**src/rtl/conv_seq_pkg.sv**
```systemverilog
// Shared types and geometry helpers for the convolution frame sequencer and
// the layer-chain FSM that sizes downstream frames with the same arithmetic.
package conv_seq_pkg;

  typedef enum logic [1:0] {
    SEQ_IDLE,
    SEQ_RUN,
    SEQ_DRAIN,
    SEQ_DONE
  } seq_state_t;

  // Output extent of one convolution axis; pad_total is the sum of both sides.
  function automatic int conv_out_dim(input int in_dim, input int k, input int dil,
                                      input int pad_total, input int stride);
    return (in_dim + pad_total - dil * (k - 1) - 1) / stride + 1;
  endfunction

  function automatic int cnt_width(input int n);
    return $clog2(n + 1);
  endfunction

endpackage

```
**src/rtl/conv_frame_sequencer_if.sv**
```systemverilog
// Control/status bundle between the layer-chain side (master) and the
// frame sequencer (slave).
interface conv_frame_sequencer_if #(
  parameter int FRAME_CNT_WIDTH = 16
);
  logic                       start;
  logic                       abort;
  logic                       pix_rd;
  logic                       pe_ack;
  logic                       lb_en;
  logic                       busy;
  logic                       done;
  logic                       err;
  logic                       timeout;
  logic [FRAME_CNT_WIDTH-1:0] frame_cnt;

  modport master (
    output start, abort, pix_rd, pe_ack,
    input  lb_en, busy, done, err, timeout, frame_cnt
  );

  modport slave (
    input  start, abort, pix_rd, pe_ack,
    output lb_en, busy, done, err, timeout, frame_cnt
  );
endinterface

```
**src/rtl/conv_frame_sequencer_sat_counter.sv**
```systemverilog
// Up-counter with synchronous clear that holds at LIMIT instead of wrapping.
module sat_counter #(
  parameter int WIDTH = 8,
  parameter int LIMIT = 255
) (
  input  logic             clk,
  input  logic             rst,
  input  logic             clr_i,
  input  logic             inc_i,
  output logic [WIDTH-1:0] count_o,
  output logic             at_limit_o
);

  localparam logic [WIDTH-1:0] LIMIT_V = WIDTH'(LIMIT);

  logic [WIDTH-1:0] cnt_q, cnt_d;

  // NOTE: every variable written in always_comb gets a default first, so no path can infer a latch.
  always_comb begin
    cnt_d = cnt_q;
    if (clr_i) begin
      cnt_d = '0;
    end else if (inc_i && (cnt_q != LIMIT_V)) begin
      cnt_d = cnt_q + 1'b1;
    end
  end

  // NOTE: sequential state uses non-blocking assignments so all flops update together at the edge.
  always_ff @(posedge clk or posedge rst) begin
    if (rst) begin
      cnt_q <= '0;
    end else begin
      cnt_q <= cnt_d;
    end
  end

  assign count_o    = cnt_q;
  assign at_limit_o = (cnt_q == LIMIT_V);

endmodule

```
**src/rtl/conv_frame_sequencer.sv**
```systemverilog
// Frame-level controller for one convolution layer: arms the line buffer,
// counts consumed pixels and acknowledged windows, and pulses done per frame.
// Optional drain watchdog: define CONV_SEQ_WATCHDOG_EN.
module conv_frame_sequencer
  import conv_seq_pkg::*;
#(
  parameter int IN_WIDTH        = 512,
  parameter int IN_HEIGHT       = 256,
  parameter int KERNEL_0        = 3,
  parameter int KERNEL_1        = 3,
  parameter int DILATION_0      = 1,
  parameter int DILATION_1      = 1,
  parameter int PADDING_0       = 1,
  parameter int PADDING_1       = 1,
  parameter int STRIDE_0        = 1,
  parameter int STRIDE_1        = 1,
  parameter int FRAME_CNT_WIDTH = 16,
  parameter int WDOG_CYCLES     = 65536
) (
  input logic                   clk,
  input logic                   rst,
  conv_frame_sequencer_if.slave bus
);

  // Rows are padded at the bottom only; columns on both sides.
  localparam int OUT_H   = conv_out_dim(IN_HEIGHT, KERNEL_0, DILATION_0, PADDING_0, STRIDE_0);
  localparam int OUT_W   = conv_out_dim(IN_WIDTH, KERNEL_1, DILATION_1, 2 * PADDING_1, STRIDE_1);
  localparam int IN_PIX  = IN_WIDTH * IN_HEIGHT;
  localparam int OUT_PIX = OUT_H * OUT_W;
  localparam int IN_CW   = cnt_width(IN_PIX);
  localparam int OUT_CW  = cnt_width(OUT_PIX);

  if (OUT_H < 1 || OUT_W < 1) begin : g_bad_geometry
    $error("conv_frame_sequencer: output frame is empty (OUT_H=%0d OUT_W=%0d)", OUT_H, OUT_W);
  end
  if (WDOG_CYCLES < 1) begin : g_bad_wdog
    $error("conv_frame_sequencer: WDOG_CYCLES must be at least 1");
  end

  seq_state_t                 state_q, state_d;
  logic                       lb_en_q, busy_q, done_q, err_q;
  logic [FRAME_CNT_WIDTH-1:0] frame_cnt_q;

  logic [IN_CW-1:0]  in_cnt;
  logic [OUT_CW-1:0] out_cnt;
  logic              in_full, out_full;
  logic              cnt_clr, in_inc, out_inc;
  logic              in_last, out_last;
  logic              start_ok, proto_err, wdog_expire;

  assign start_ok = (state_q == SEQ_IDLE) && bus.start && !bus.abort;
  assign cnt_clr  = bus.abort || ((state_q == SEQ_IDLE) && bus.start);
  assign in_inc   = (state_q == SEQ_RUN) && bus.pix_rd;
  assign out_inc  = ((state_q == SEQ_RUN) || (state_q == SEQ_DRAIN)) && bus.pe_ack;

  // "last" means this cycle's pulse brings the count to its frame total.
  assign in_last  = in_inc && (in_cnt == IN_CW'(IN_PIX - 1));
  assign out_last = out_inc && (out_cnt == OUT_CW'(OUT_PIX - 1));

  assign proto_err = (bus.pix_rd && ((state_q != SEQ_RUN) || in_full)) ||
                     (bus.pe_ack && ((state_q == SEQ_IDLE) || out_full));

  sat_counter #(.WIDTH(IN_CW), .LIMIT(IN_PIX)) u_in_cnt (
    .clk        (clk),
    .rst        (rst),
    .clr_i      (cnt_clr),
    .inc_i      (in_inc),
    .count_o    (in_cnt),
    .at_limit_o (in_full)
  );

  sat_counter #(.WIDTH(OUT_CW), .LIMIT(OUT_PIX)) u_out_cnt (
    .clk        (clk),
    .rst        (rst),
    .clr_i      (cnt_clr),
    .inc_i      (out_inc),
    .count_o    (out_cnt),
    .at_limit_o (out_full)
  );

  always_comb begin
    state_d = state_q;
    if (bus.abort) begin
      state_d = SEQ_IDLE;
    end else begin
      unique case (state_q)
        SEQ_IDLE:  if (bus.start) state_d = SEQ_RUN;
        SEQ_RUN: begin
          if (in_last) state_d = (out_last || out_full) ? SEQ_DONE : SEQ_DRAIN;
        end
        SEQ_DRAIN: begin
          if (out_last)         state_d = SEQ_DONE;
          else if (wdog_expire) state_d = SEQ_IDLE;
        end
        SEQ_DONE:  state_d = SEQ_IDLE;
        default:   state_d = SEQ_IDLE;
      endcase
    end
  end

  // Outputs are decoded from the next state so they line up with state_q.
  always_ff @(posedge clk or posedge rst) begin
    if (rst) begin
      state_q     <= SEQ_IDLE;
      lb_en_q     <= 1'b0;
      busy_q      <= 1'b0;
      done_q      <= 1'b0;
      err_q       <= 1'b0;
      frame_cnt_q <= '0;
    end else begin
      state_q <= state_d;
      lb_en_q <= (state_d == SEQ_RUN);
      busy_q  <= (state_d == SEQ_RUN) || (state_d == SEQ_DRAIN);
      done_q  <= (state_d == SEQ_DONE);
      if (proto_err)     err_q <= 1'b1;
      else if (start_ok) err_q <= 1'b0;
      if ((state_q == SEQ_DONE) && !bus.abort) frame_cnt_q <= frame_cnt_q + 1'b1;
    end
  end

`ifdef CONV_SEQ_WATCHDOG_EN
  localparam int WD_W = cnt_width(WDOG_CYCLES);

  logic [WD_W-1:0] wdog_q;
  logic            timeout_q;

  // Held at full load outside DRAIN, so entering DRAIN starts a fresh count.
  assign wdog_expire = (state_q == SEQ_DRAIN) && !bus.pe_ack && (wdog_q == WD_W'(1));

  always_ff @(posedge clk or posedge rst) begin
    if (rst) begin
      wdog_q    <= WD_W'(WDOG_CYCLES);
      timeout_q <= 1'b0;
    end else begin
      if ((state_q != SEQ_DRAIN) || bus.pe_ack) wdog_q <= WD_W'(WDOG_CYCLES);
      else if (wdog_q != '0)                    wdog_q <= wdog_q - 1'b1;
      if (wdog_expire && !bus.abort) timeout_q <= 1'b1;
      else if (start_ok)             timeout_q <= 1'b0;
    end
  end

  assign bus.timeout = timeout_q;
`else
  assign wdog_expire = 1'b0;
  assign bus.timeout = 1'b0;
`endif

  assign bus.lb_en     = lb_en_q;
  assign bus.busy      = busy_q;
  assign bus.done      = done_q;
  assign bus.err       = err_q;
  assign bus.frame_cnt = frame_cnt_q;

endmodule
```
**src/flat_wrapper.sv**
```systemverilog
// flat-port wrapper written by rule: the top's interface ports become plain ports
module conv_frame_sequencer_flat import conv_seq_pkg::*;
#(
  parameter int IN_WIDTH        = 512,
  parameter int IN_HEIGHT       = 256,
  parameter int KERNEL_0        = 3,
  parameter int KERNEL_1        = 3,
  parameter int DILATION_0      = 1,
  parameter int DILATION_1      = 1,
  parameter int PADDING_0       = 1,
  parameter int PADDING_1       = 1,
  parameter int STRIDE_0        = 1,
  parameter int STRIDE_1        = 1,
  parameter int FRAME_CNT_WIDTH = 16,
  parameter int WDOG_CYCLES     = 65536
)
  (clk, rst, bus_start, bus_abort, bus_pix_rd, bus_pe_ack, bus_lb_en, bus_busy, bus_done, bus_err, bus_timeout, bus_frame_cnt);
  conv_frame_sequencer_if #(.FRAME_CNT_WIDTH(FRAME_CNT_WIDTH)) bus_i ();
  input logic clk;
  input logic rst;
  input wire logic [$bits(bus_i.start)-1:0] bus_start;
  input wire logic [$bits(bus_i.abort)-1:0] bus_abort;
  input wire logic [$bits(bus_i.pix_rd)-1:0] bus_pix_rd;
  input wire logic [$bits(bus_i.pe_ack)-1:0] bus_pe_ack;
  output wire logic [$bits(bus_i.lb_en)-1:0] bus_lb_en;
  output wire logic [$bits(bus_i.busy)-1:0] bus_busy;
  output wire logic [$bits(bus_i.done)-1:0] bus_done;
  output wire logic [$bits(bus_i.err)-1:0] bus_err;
  output wire logic [$bits(bus_i.timeout)-1:0] bus_timeout;
  output wire logic [$bits(bus_i.frame_cnt)-1:0] bus_frame_cnt;
  assign bus_i.start = bus_start;
  assign bus_i.abort = bus_abort;
  assign bus_i.pix_rd = bus_pix_rd;
  assign bus_i.pe_ack = bus_pe_ack;
  assign bus_lb_en = bus_i.lb_en;
  assign bus_busy = bus_i.busy;
  assign bus_done = bus_i.done;
  assign bus_err = bus_i.err;
  assign bus_timeout = bus_i.timeout;
  assign bus_frame_cnt = bus_i.frame_cnt;
  conv_frame_sequencer #(.IN_WIDTH(IN_WIDTH), .IN_HEIGHT(IN_HEIGHT), .KERNEL_0(KERNEL_0), .KERNEL_1(KERNEL_1), .DILATION_0(DILATION_0), .DILATION_1(DILATION_1), .PADDING_0(PADDING_0), .PADDING_1(PADDING_1), .STRIDE_0(STRIDE_0), .STRIDE_1(STRIDE_1), .FRAME_CNT_WIDTH(FRAME_CNT_WIDTH), .WDOG_CYCLES(WDOG_CYCLES)) u_core (.clk(clk), .rst(rst), .bus(bus_i));
endmodule
```
**config.mk**
```make
export PLATFORM = ihp-sg13g2
export DESIGN_NAME = conv_frame_sequencer_flat
export DESIGN_NICKNAME = d
export VERILOG_FILES = /design/src/rtl/conv_seq_pkg.sv /design/src/rtl/conv_frame_sequencer_if.sv /design/src/rtl/conv_frame_sequencer_sat_counter.sv /design/src/rtl/conv_frame_sequencer.sv /design/src/flat_wrapper.sv
export SDC_FILE = /design/constraint.sdc
export NUM_CORES = 1
export LEC_CHECK = 0
export ABC_CLOCK_PERIOD_IN_PS = 2350
export BUFFER_PORTS_ARGS = -buffer_cell sg13g2_buf_2
export CAP_MARGIN = 20
export CELL_PAD_IN_SITES_DETAIL_PLACEMENT = 0
export CELL_PAD_IN_SITES_GLOBAL_PLACEMENT = 1
export CORE_MARGIN = 25
export CORE_UTILIZATION = 52
export CTS_CLUSTER_DIAMETER = 80
export DETAILED_ROUTE_END_ITERATION = 8
export PLACE_DENSITY_LB_ADDON = 0.1
export SLEW_MARGIN = 10
export SYNTH_ARGS = -nofsm -noshare
export SYNTH_HDL_FRONTEND = slang
export SYNTH_SLANG_ARGS = --single-unit
```
**constraint.sdc**
```tcl
create_clock -name clk -period 2.35 [get_ports clk]
set_clock_uncertainty 0.15 [all_clocks]
set_input_delay 0 -clock clk [delete_from_list [all_inputs] [get_ports clk]]
set_output_delay 0 -clock clk [all_outputs]
set_load 0.05 [all_outputs]
```
==> results.md, run 1 <==
- Core Footprint: 9770 um2
- Area share of the largest cell type after synthesis: 0.538
- N_taps: 0
- Area of the multi-input gates: 2210 um2
- Overflow after GRT: 0
- Longest Clk Path Bufs: 2
- Metal3 Use GR: 0.0890
- Pleak: 0.275 uW
- Yosys reg bits: 57
- Syn. warnings: 1
- Wire length of the first global-routing pass: roughly 13000 um
- Worst-skew pair later-pin latency: 330 ps
- Metal4 WL: 38 um
- Slew @ Worst Pin: 308 ps
- Initial antenna violation count: 0
- Final core utilization: 0.609
- Setup violators final: 0
- Hold Vio Cnt, Final: 0
- Seq/Total Area, Yosys: 0.538
- Top-count cell post-synth: dfrbpq_1
- Violated checks: max-fanout violations
- Root buffer cell: buf_4
- Peak VDD IR: approximately 2.5 mV
- Metal4 Track Usage GR: 0
- DR iter-0 viols: approximately 160
- Top cells by count, synth: dfrbpq_1 (57), nor2_1 (41), nand2_1 (26), xor2_1 (26), xnor2_1 (21)
- Netlist Area Pre-Place: 5190 um2
- Avg Cell Area, Syn: 18.3 um2
- RSZ-0062 raised after global routing: false
- TritonCTS Buffers: 17
- Row cnt: 26
- Setup crit end kind: flop
- Initial Util: 0.532
- Leading area contributor after synthesis: dfrbpq_1
- Pins over their fanout limit: 1
- Setup TNS: 0 ps
- Area of the die: around 22000 um2
- Share of cells above drive strength 1: 0.142
- Die X-Extent: 150 um
- Startpoint types: flop
- Worst hold path type: reg -> reg
- Run status: finished with violations
- P per Cell Area: 370 nW/um2
- Number of global-route vias before repair: about 2.2k
- Antenna cell count: 0
- WL Metal2: roughly 4200 um
- Clock transition at path regs: approximately 30 ps
- Layout area overhead: 14.5%
- Fin crit share: 0.803
- Cell variety after synth: 31
- Fillers: 492
- H-tree depth: 4
- IO Port Bufs: 25
- Min Tclk post-route: 1890 ps
- WP data required: 2410 ps
- Drt via density: 6.02
- Antenna viol nets, final: 0
- DRC viols: 0
- Synth Flop Type: dfrbpq_1
- GRT busiest layer: Metal2
- Largest net degree at the start of global routing: 17
- Routed wire length: a little under 8000 um
- Wire per inst: 22.8 um
- Total vias in the final route: around 2.1k
- Gp weighted congestion: 0.525
- CTS Sinks: 57
- CP Data Arrival Time: 1950 ps
- GRT Util Overall: 0.0526
- TritonRoute pass-1 iters: 4
- Critical-path maximum fanout: 8
- Die span in y: 150 um
- F_max: 530 MHz
- Final nets: 347
- Max cap viols: 0
- Hpwl dp: 5800 um
- Register area: 2790 um2
- Wire length on Metal3: 3670 um
- Metal2 GRT Util: 0.125
- CTS tree: built
- CP Class: reg -> reg
- Num ports: 27
- Top post-synthesis cells by area: dfrbpq_1 (54%), xor2_1 (7.3%), xnor2_1 (5.9%)
- Cells after Synth: 283
- Relative slew margins: 0.877
- Max Slew Vio Count: 0
- Mapped Nets: 289
## state kept, by name, summed over array words and instances, names as in the netlist
| signal | cells |
|---|---|
| u_core.bus.busy | 1 |
| u_core.bus.done | 1 |
| u_core.bus.err | 1 |
| u_core.bus.frame_cnt | 16 |
| u_core.bus.lb_en | 1 |
| u_core.state_q | 2 |
| u_core.u_in_cnt.count_o | 18 |
| u_core.u_out_cnt.count_o | 17 |
## power by group
part	switching, uW	internal (uW)
registers	3.11	1320
logic	47.8	26.9
clock network	283	521
## what timing repair did
| action | in CTS | in global routing |
|---|---|---|
| endpoints found under the setup margin | 0 | 0 |
| gates resized for setup | 0 | 0 |
| hold endpoints to repair | 39 | 0 |
| setup buffers | 0 | 0 |
| hold buffers | 8 | 0 |
## metrics by stage
stage	power, uW	hold slack, ps	setup WS (ps)	area [um2]	instances
after floorplan	1380	-9.49	985	5190	283
after global placement	1400	94.7	849	5380	314
after detailed placement	1400	103	832	5380	314
after CTS	2210	134	486	5940	346
after global routing	2270	143	344	5940	346
final	2200	127	464	5940	346
## area by class of cell
class / count / share of cell area
tie cells: 1 / 0.00122
flip-flops and latches: 57 / 0.470
repair buffers: 49 / 0.0797
inverters: 6 / 0.00549
clock inverters: 7 / 0.00641
clock buffers: 17 / 0.0659
multi-input cells: 209 / 0.371
## metal layers
layer | part of all wire | vias up
Metal5 | 0 | -
Metal4 | 0.0048 | 0
Metal2 | 0.53 | 945
Metal1 | - | 1126
Metal3 | 0.46 | 12
## cells in the final DEF (no fill, tap or decap), drive strengths merged
master | Yosys | layout
buf | 10 | 58
dfrbpq | 57 | 57
nor2 | 43 | 43
nand2 | 26 | 26
xor2 | 26 | 26
xnor2 | 21 | 21
nand4 | 15 | 15
inv | 6 | 13
nand3 | 13 | 13
nor4 | 10 | 10
and2 | 8 | 8
o21ai | 8 | 8
dlygate4sd3 | 0 | 8
and4 | 7 | 7
nand2b | 6 | 6
a21oi | 6 | 6
nor3 | 6 | 6
nor2b | 4 | 4
mux2 | 3 | 3
nand3b | 2 | 2
and3 | 2 | 2
or4 | 2 | 2
a21o | 1 | 1
tielo | 1 | 1
## final timing paths
kind	from	end	slack [ps]	cells after the start
worst max-delay path	u_core.state_q[1]$_DFF_PP0_	u_core.bus.err$_DFFE_PP0P_	460	8
worst min register to register	u_core.bus.frame_cnt[15]$_DFFE_PP0P_	u_core.bus.frame_cnt[15]$_DFFE_PP0P_	130	1
worst max register to register	u_core.state_q[1]$_DFF_PP0_	u_core.bus.err$_DFFE_PP0P_	460	8
max in group asynchronous	rst	u_core.bus.frame_cnt[5]$_DFFE_PP0P_	1230	5
min in group asynchronous	rst	u_core.u_in_cnt.count_o[0]$_DFFE_PP0P_	250	3
worst min-delay path	u_core.bus.frame_cnt[15]$_DFFE_PP0P_	u_core.bus.frame_cnt[15]$_DFFE_PP0P_	130	1
## cells by family after synthesis
kind of cell	Yosys count	synth area share
other cells	1	0.00140
simple gates	144	0.257
xor+xnor	47	0.131
buf+inv	16	0.0353
mux	3	0.0105
compound gates	15	0.0269
flops	57	0.538
## critical path, cell delays in order, from the launching register on
cell	delay, ps
dfrbpq_1	190
buf_1	150
nor2_1	170
nand2_1	110
o21ai_1	90
nor2b_1	100
dlygate4sd3_1	370
o21ai_1	60
dlygate4sd3_1	380
Note: power is estimated with default switching activity, not from simulation.
==> run 2, diff against run 1 <==
--- a/config.mk
+++ b/config.mk
@@ -5,13 +5,13 @@
 export SDC_FILE = /design/constraint.sdc
 export NUM_CORES = 1
 export LEC_CHECK = 0
-export ABC_CLOCK_PERIOD_IN_PS = 2350
+export ABC_CLOCK_PERIOD_IN_PS = 1970
 export BUFFER_PORTS_ARGS = -buffer_cell sg13g2_buf_2
 export CAP_MARGIN = 20
 export CELL_PAD_IN_SITES_DETAIL_PLACEMENT = 0
 export CELL_PAD_IN_SITES_GLOBAL_PLACEMENT = 1
 export CORE_MARGIN = 25
-export CORE_UTILIZATION = 52
+export CORE_UTILIZATION = 48
 export CTS_CLUSTER_DIAMETER = 80
 export DETAILED_ROUTE_END_ITERATION = 8
 export PLACE_DENSITY_LB_ADDON = 0.1
==> constraint.sdc (replaced) <==
create_clock -name clk -period 1.97 [get_ports clk]
set_clock_uncertainty 0.15 [all_clocks]
set_input_delay 0 -clock clk [delete_from_list [all_inputs] [get_ports clk]]
set_output_delay 0 -clock clk [all_outputs]
set_load 0.05 [all_outputs]
==> run 2 against run 1 <==
Against the previous run: the run still ends with max-fanout violations unresolved; first-iteration DRC count fell by 40%; final area is 0.79% higher; sequential cell count did not move; clock power up 19%; die area increased by 5.5%; critical path depth is the same; final cell count grew 1.4%; fmax rose by 2.6%; via count increased by 0.62%; non-clock buffer count rose by 5; register-to-register slack worse by 330 ps; power increased by 19%; largest power group unchanged.
==> results.md, run 2 (synthesized netlist as in run 1, its figures left out) <==
- Sw power: 397 uW
- Most common cell after layout, fill and taps aside: dfrbpq_1
- Initial Util: 0.493
- Largest net degree at the start of global routing: 17
- Row cnt: 27
- Num ports: 27
- Worst-skew pair later-pin latency: about 330 ps
- Post-CTS Setup Inserts: 0
- Max cap viols: 0
- Longest Clk Path Bufs: 2
- Crit-path slowest cell: dlygate4sd3_1
- TritonRoute pass-1 iters: 4
- Antenna cell count: 0
- Total vias in the final route: between 2k and 2.5k
- Pins over their fanout limit: 1
- Gp weighted congestion: roughly 0.52
- Post-route non-filler standard cell count: around 350
- DR iter-0 viols: 93
- CTS Sinks: 57
- CP Data Arrival Time: 1900 ps
- Drt via density: roughly 6.0
- Root buffer cell: buf_4
- Layout area overhead: 15.4%
- Hold_ws: 126 ps
- N_taps: 0
- Tot Pwr: 2620 uW
- RSZ-0062 raised after global routing: false
- Hold Vio Cnt, Final: 0
- Peak VDD IR: ~3.3 mV
- Setup crit end kind: flop
- CP Class: reg -> reg
- P_int: 2230 uW
- Min Tclk post-route: 1840 ps
- Wire length of the first global-routing pass: 13100 um
- Startpoint types: flop
- Antenna viol nets, final: 0
- H-tree depth: 4
- Area of the die: 23700 um2
- Pleak: 0.309 uW
- Slew @ Worst Pin: 306 ps
- Run status: finished with violations
- Overflow after GRT: 0
- Relative slew margins: 0.878
- Final core utilization: 0.569
- TritonCTS Buffers: 17
- Clock transition at path regs: 30 ps
- Share of cells above drive strength 1: 0.145
- Slowest stage delay, CP: roughly 380 ps
- CTS tree: built
- Initial antenna violation count: 0
- Critical-path maximum fanout: 8
- Sequential Power Share: 0.600
- CP top delay family: buffers and inverters
- GRT Util Overall: 0.0496
- Setup TNS: 0 ps
- F_max: approximately 540 MHz
- Wire per inst: 22.9 um
- Worst hold path type: reg -> reg
- Max FFs per register: 18
- Routed wire length: between 8000 and 9000 um
- Combinational share of power: 0.035
- WP data required: between 2000 and 2500 ps
- Hpwl dp: 5910 um
- Most frequent cells in the layout: dfrbpq_1 (57), nor2_1 (40), nand2_1 (26), xor2_1 (26), buf_2 (25)
- Fin crit share: 0.933
- Die span in y: 154 um
- Dpl cells: 319
- P per Cell Area: 438 nW/um2
- Clock Power Share: 0.364
- Die X-Extent: 154 um
- Violated checks: max-fanout violations
- Final nets: 352
- CP cell instances: buf_1, nor2_2, nand2_1, o21ai_1, nor2b_1, dlygate4sd3_1, o21ai_1, dlygate4sd3_1
- Core Footprint: 10500 um2
- Switch share: 0.151
- IO Port Bufs: 25
- WP buf/inv: 3
- DRC viols: 0
- Max Slew Vio Count: 0
- Number of global-route vias before repair: 2167
- Setup violators final: 0
## run 2: final timing paths
kind | startpoint | slack (ps) | cells after the start | to
min in group asynchronous | rst | 240 | 3 | u_core.bus.done$_DFF_PP0_
worst min register to register | u_core.bus.frame_cnt[15]$_DFFE_PP0P_ | 130 | 1 | u_core.bus.frame_cnt[15]$_DFFE_PP0P_
worst min-delay path | u_core.bus.frame_cnt[15]$_DFFE_PP0P_ | 130 | 1 | u_core.bus.frame_cnt[15]$_DFFE_PP0P_
worst max-delay path | u_core.state_q[1]$_DFF_PP0_ | 130 | 8 | u_core.bus.err$_DFFE_PP0P_
worst max register to register | u_core.state_q[1]$_DFF_PP0_ | 130 | 8 | u_core.bus.err$_DFFE_PP0P_
max in group asynchronous | rst | 900 | 5 | u_core.u_in_cnt.count_o[2]$_DFFE_PP0P_
## run 2: timing repair
action	in CTS	in global routing
setup endpoints to repair	0	2
endpoints found under the hold margin	35	0
hold buffers	8	0
resized for setup	0	2
## run 2: power groups by stage
| stage | logic, uW | registers, uW | clock network (uW) |
|---|---|---|---|
| 6_report | 92.7 | 1580 | 956 |
| 5_1_grt | 103 | 1570 | 1030 |
| 4_1_cts | 93.8 | 1580 | 977 |
| 3_5_place_dp | 82.2 | 1590 | 0 |
| 3_3_place_gp | 82.1 | 1590 | 0 |
| 2_1_floorplan | 50.2 | 1600 | 0 |
## run 2: per-stage QoR
stage | cell area (um2) | setup WS, ps
2_1_floorplan | 5190 | 605
3_3_place_gp | 5420 | 482
3_5_place_dp | 5420 | 458
4_1_cts | 5980 | 74.3
5_1_grt | 5990 | 4.16
6_report | 5990 | 132
## run 2: cell type report
class | count | area [um2]
fill | 591 | 4540
sequential | 57 | 2790
multi-input combinational | 209 | 2220
timing repair buffer | 54 | 510
clock buffer | 17 | 392
clock inverter | 7 | 38.1
inverter | 6 | 32.7
tie | 1 | 7.26
## run 2: layer usage
| layer | track usage | part of all wire | routed length, um |
|---|---|---|---|
| Metal2 | 0.122 | 0.54 | 4310 |
| Metal3 | 0.0809 | 0.45 | 3640 |
| Metal4 | 0 | 0.0097 | 78 |
| Metal5 | 0 | 0 | 0 |
## run 2: worst reg2reg max path, stage by stage (launching register included)
cell	delay, ps
dfrbpq_1	190
buf_1	160
nor2_2	130
nand2_1	90
o21ai_1	90
nor2b_1	100
dlygate4sd3_1	370
o21ai_1	60
dlygate4sd3_1	380
==> run 3, diff against run 2 <==
--- a/config.mk
+++ b/config.mk
@@ -10,6 +10,7 @@
 export CAP_MARGIN = 20
 export CELL_PAD_IN_SITES_DETAIL_PLACEMENT = 0
 export CELL_PAD_IN_SITES_GLOBAL_PLACEMENT = 1
+export CORE_ASPECT_RATIO = 0.9
 export CORE_MARGIN = 25
 export CORE_UTILIZATION = 48
 export CTS_CLUSTER_DIAMETER = 80
@@ -18,4 +19,5 @@
 export SLEW_MARGIN = 10
 export SYNTH_ARGS = -nofsm -noshare
 export SYNTH_HDL_FRONTEND = slang
+export SYNTH_HIERARCHICAL = 1
 export SYNTH_SLANG_ARGS = --single-unit
==> run 3 against run 2 <==
Against the previous run: the flow still finishes with violations (max-fanout violations); sequential share of layout area fell by 1.0 points; core utilization down 0.44 points; final cell count up 5.7%; sequential cell count stayed put; via count increased by 8.0%; critical endpoint is now u_core/bus.done$_DFF_PP0_; highest routed layer unchanged.
==> results.md, run 3 <==
- Leading area contributor after synthesis: dfrbpq_1
- Register area: 2790 um2
- TritonRoute pass-1 iters: 4
- Fin crit share: 0.866
- CP cell instances: nand3b_1, nor4_1, nand2_1, a21o_1, a21oi_1, dlygate4sd3_1
- Startpoint types: flop
- Min Tclk post-route: 1710 ps
- H-tree depth: 4
- Critical path depth in cells: 6
- CTS tree: built
- DR iter-0 viols: 150
- Longest Clk Path Bufs: 2
- Clock transition at path regs: about 30 ps
- Post-CTS Setup Inserts: 0
- Die X-Extent: 161 um
- Depth of the worst hold-timing path: 3
- GRT Util Overall: 0.0517
- Avg Cell Area, Syn: 17.3 um2
- Wire length of the first global-routing pass: between 10000 and 15000 um
- Number of global-route vias before repair: 2398
- Hpwl dp: 6260 um
- RSZ-0062 raised after global routing: false
- Final nets: 372
- Relative slew margins: 0.857
- CTS Sinks: 57
- Post-DP Area: 5580 um2
- IO Port Bufs: 25
- Routed wire length: approximately 8400 um
- Drt via density: 6.10
- WP data required: between 2000 and 2500 ps
- Hold Vio Cnt, Final: 0
- Worst hold path type: in -> reg
- Setup violators final: 0
- Row cnt: 26
- Cells after Synth: 309
- Total vias in the final route: 2263
- Post-route non-filler standard cell count: approximately 370
- CP Class: reg -> reg
- Initial antenna violation count: 0
- Overflow after GRT: 0
- Yosys reg bits: 57
- Crit-path slowest cell: dlygate4sd3_1
- Final worst setup slack: 264 ps
- Slowest stage delay, CP: 370 ps
- Largest net degree at the start of global routing: 17
- Most frequent cells in the layout: dfrbpq_1 (57), nor2_1 (37), nand2_1 (27)
- Mapped Nets: about 320
- Worst-skew pair later-pin latency: about 330 ps
- Setup TNS: 0 ps
- N_taps: 0
- P per Cell Area: ~430 nW/um2
- Top sig layer: Metal4
- Layout area overhead: 14.6%
- Initial Util: 0.492
- Die span in y: around 150 um
- Antenna viol nets, final: 0
- CP Data Arrival Time: 1760 ps
- Root buffer cell: buf_4
- Max cap viols: 0
- F_max: 586 MHz
- Syn. warnings: 6
- Max FFs per register: 18
- Critical-path maximum fanout: 6
- DRC viols: 0
- Area share of the largest cell type after synthesis: 0.523
- Seq/Total Area, Yosys: 0.523
- Num ports: 27
- Area of the die: 24200 um2
- TritonCTS Buffers: 17
- Share of cells above drive strength 1: 0.119
- Core Footprint: 10900 um2
- Gp weighted congestion: 0.511
- Top cells by count, synth: dfrbpq_1 (57), nor2_1 (37), nand2_1 (27)
- Max Slew Vio Count: 0
- Top post-synthesis cells by area: dfrbpq_1 (52%), xnor2_1 (7.1%), nor2_1 (5.0%)
- Violated checks: max-fanout violations
- Worst Reg-to-Reg Cells: 6
- Cell variety after synth: 32
- Dpl cells: 340
- WP buf/inv: 1
- Run status: finished with violations
- Top-count cell post-synth: dfrbpq_1
- Wire length on Metal3: 4390 um
- Synth Flop Type: dfrbpq_1
- Tot Pwr: 2610 uW
- Antenna cell count: 0
- Fillers: slightly below 600
- Slew @ Worst Pin: around 360 ps
- Final instance area: 6120 um2
- Peak VDD IR: 2.89 mV
- WL Metal2: 3970 um
- Wire per inst: 22.7 um
- Most common cell after layout, fill and taps aside: dfrbpq_1
- CP top delay family: simple AND/OR/NAND/NOR gates
- Pins over their fanout limit: 1
- Area of the multi-input gates: 2340 um2
- Netlist Area Pre-Place: 5340 um2
- Pleak: about 0.33 uW
- Metal4 WL: 41 um
- Setup crit end kind: flop
- Pre-CTS setup slack: 311 ps
[run 3: cell count changes after synthesis, moves of 4 or more]
| cell | delta |
|---|---|
| o21ai_1 | +5 |
| and3_1 | +4 |
| or3_1 | +5 |
| xor2_1 | -11 |
| nor2_1 | -4 |
| a21oi_1 | +4 |
| nor3_1 | +5 |
| xnor2_1 | +5 |
| inv_1 | +11 |
[run 3: per-stage QoR]
stage	hold slack (ps)	utilization
2_1_floorplan	-97.3	-
3_3_place_gp	29.4	0.514
3_5_place_dp	20.2	0.514
4_1_cts	67.9	0.564
5_1_grt	66.6	0.564
6_report	73.2	0.564
[run 3: power breakdown]
group | total (uW) | internal [uW] | switching [uW]
registers | 1580 | 1570 | 5.41
logic | 80.2 | 26.5 | 53.6
clock network | 952 | 621 | 331
[run 3: cell families (layout without fill, tap and decap cells)]
logic type / count (synthesis) / after routing / share of synthesized area
xor+xnor: 41 / 41 / 0.111
buf+inv: 27 / 89 / 0.0370
compound gates: 27 / 27 / 0.0482
other cells: 1 / 1 / 0.00136
mux: 2 / 2 / 0.00679
flops: 57 / 57 / 0.523
simple gates: 154 / 154 / 0.272
[run 3: cell type report]
| type | count | area share |
|---|---|---|
| tie | 1 | 0.00119 |
| inverter | 17 | 0.0151 |
| timing repair buffer | 48 | 0.0747 |
| sequential | 57 | 0.456 |
| multi-input combinational | 224 | 0.383 |
| clock inverter | 7 | 0.00622 |
| clock buffer | 17 | 0.0640 |
[run 3: tightest hold or removal path, stage by stage]
cell and delay, ps:
dlygate4sd3_1 350, buf_2 120, a21oi_1 40
[run 3: path summary, 6_finish.rpt]
path / from / end / slack, ps
max: u_core/state_q[0]$_DFF_PP0_ / u_core/bus.done$_DFF_PP0_ / 260
min: bus_abort / u_core/state_q[0]$_DFF_PP0_ / 70
max reg2reg: u_core/state_q[0]$_DFF_PP0_ / u_core/bus.done$_DFF_PP0_ / 260
min reg2reg: u_core/bus.frame_cnt[15]$_DFFE_PP0P_ / u_core/bus.frame_cnt[15]$_DFFE_PP0P_ / 130
max in group asynchronous: rst / u_core/bus.frame_cnt[3]$_DFFE_PP0P_ / 1080
min in group asynchronous: rst / u_core/u_out_cnt/count_o[4]$_DFFE_PP0P_ / 180
[run 3: routing by layer]
| metal | up-vias | global-route usage |
|---|---|---|
| Metal2 | 1017 | 0.117 |
| Metal4 | 0 | 0 |
| Metal1 | 1232 | - |
| Metal3 | 14 | 0.0924 |
| Metal5 | - | 0 |
[run 3: timing repair]
action | in CTS | in global routing
gates resized for setup | 0 | 0
hold endpoints to repair | 28 | 0
hold buffers | 7 | 0
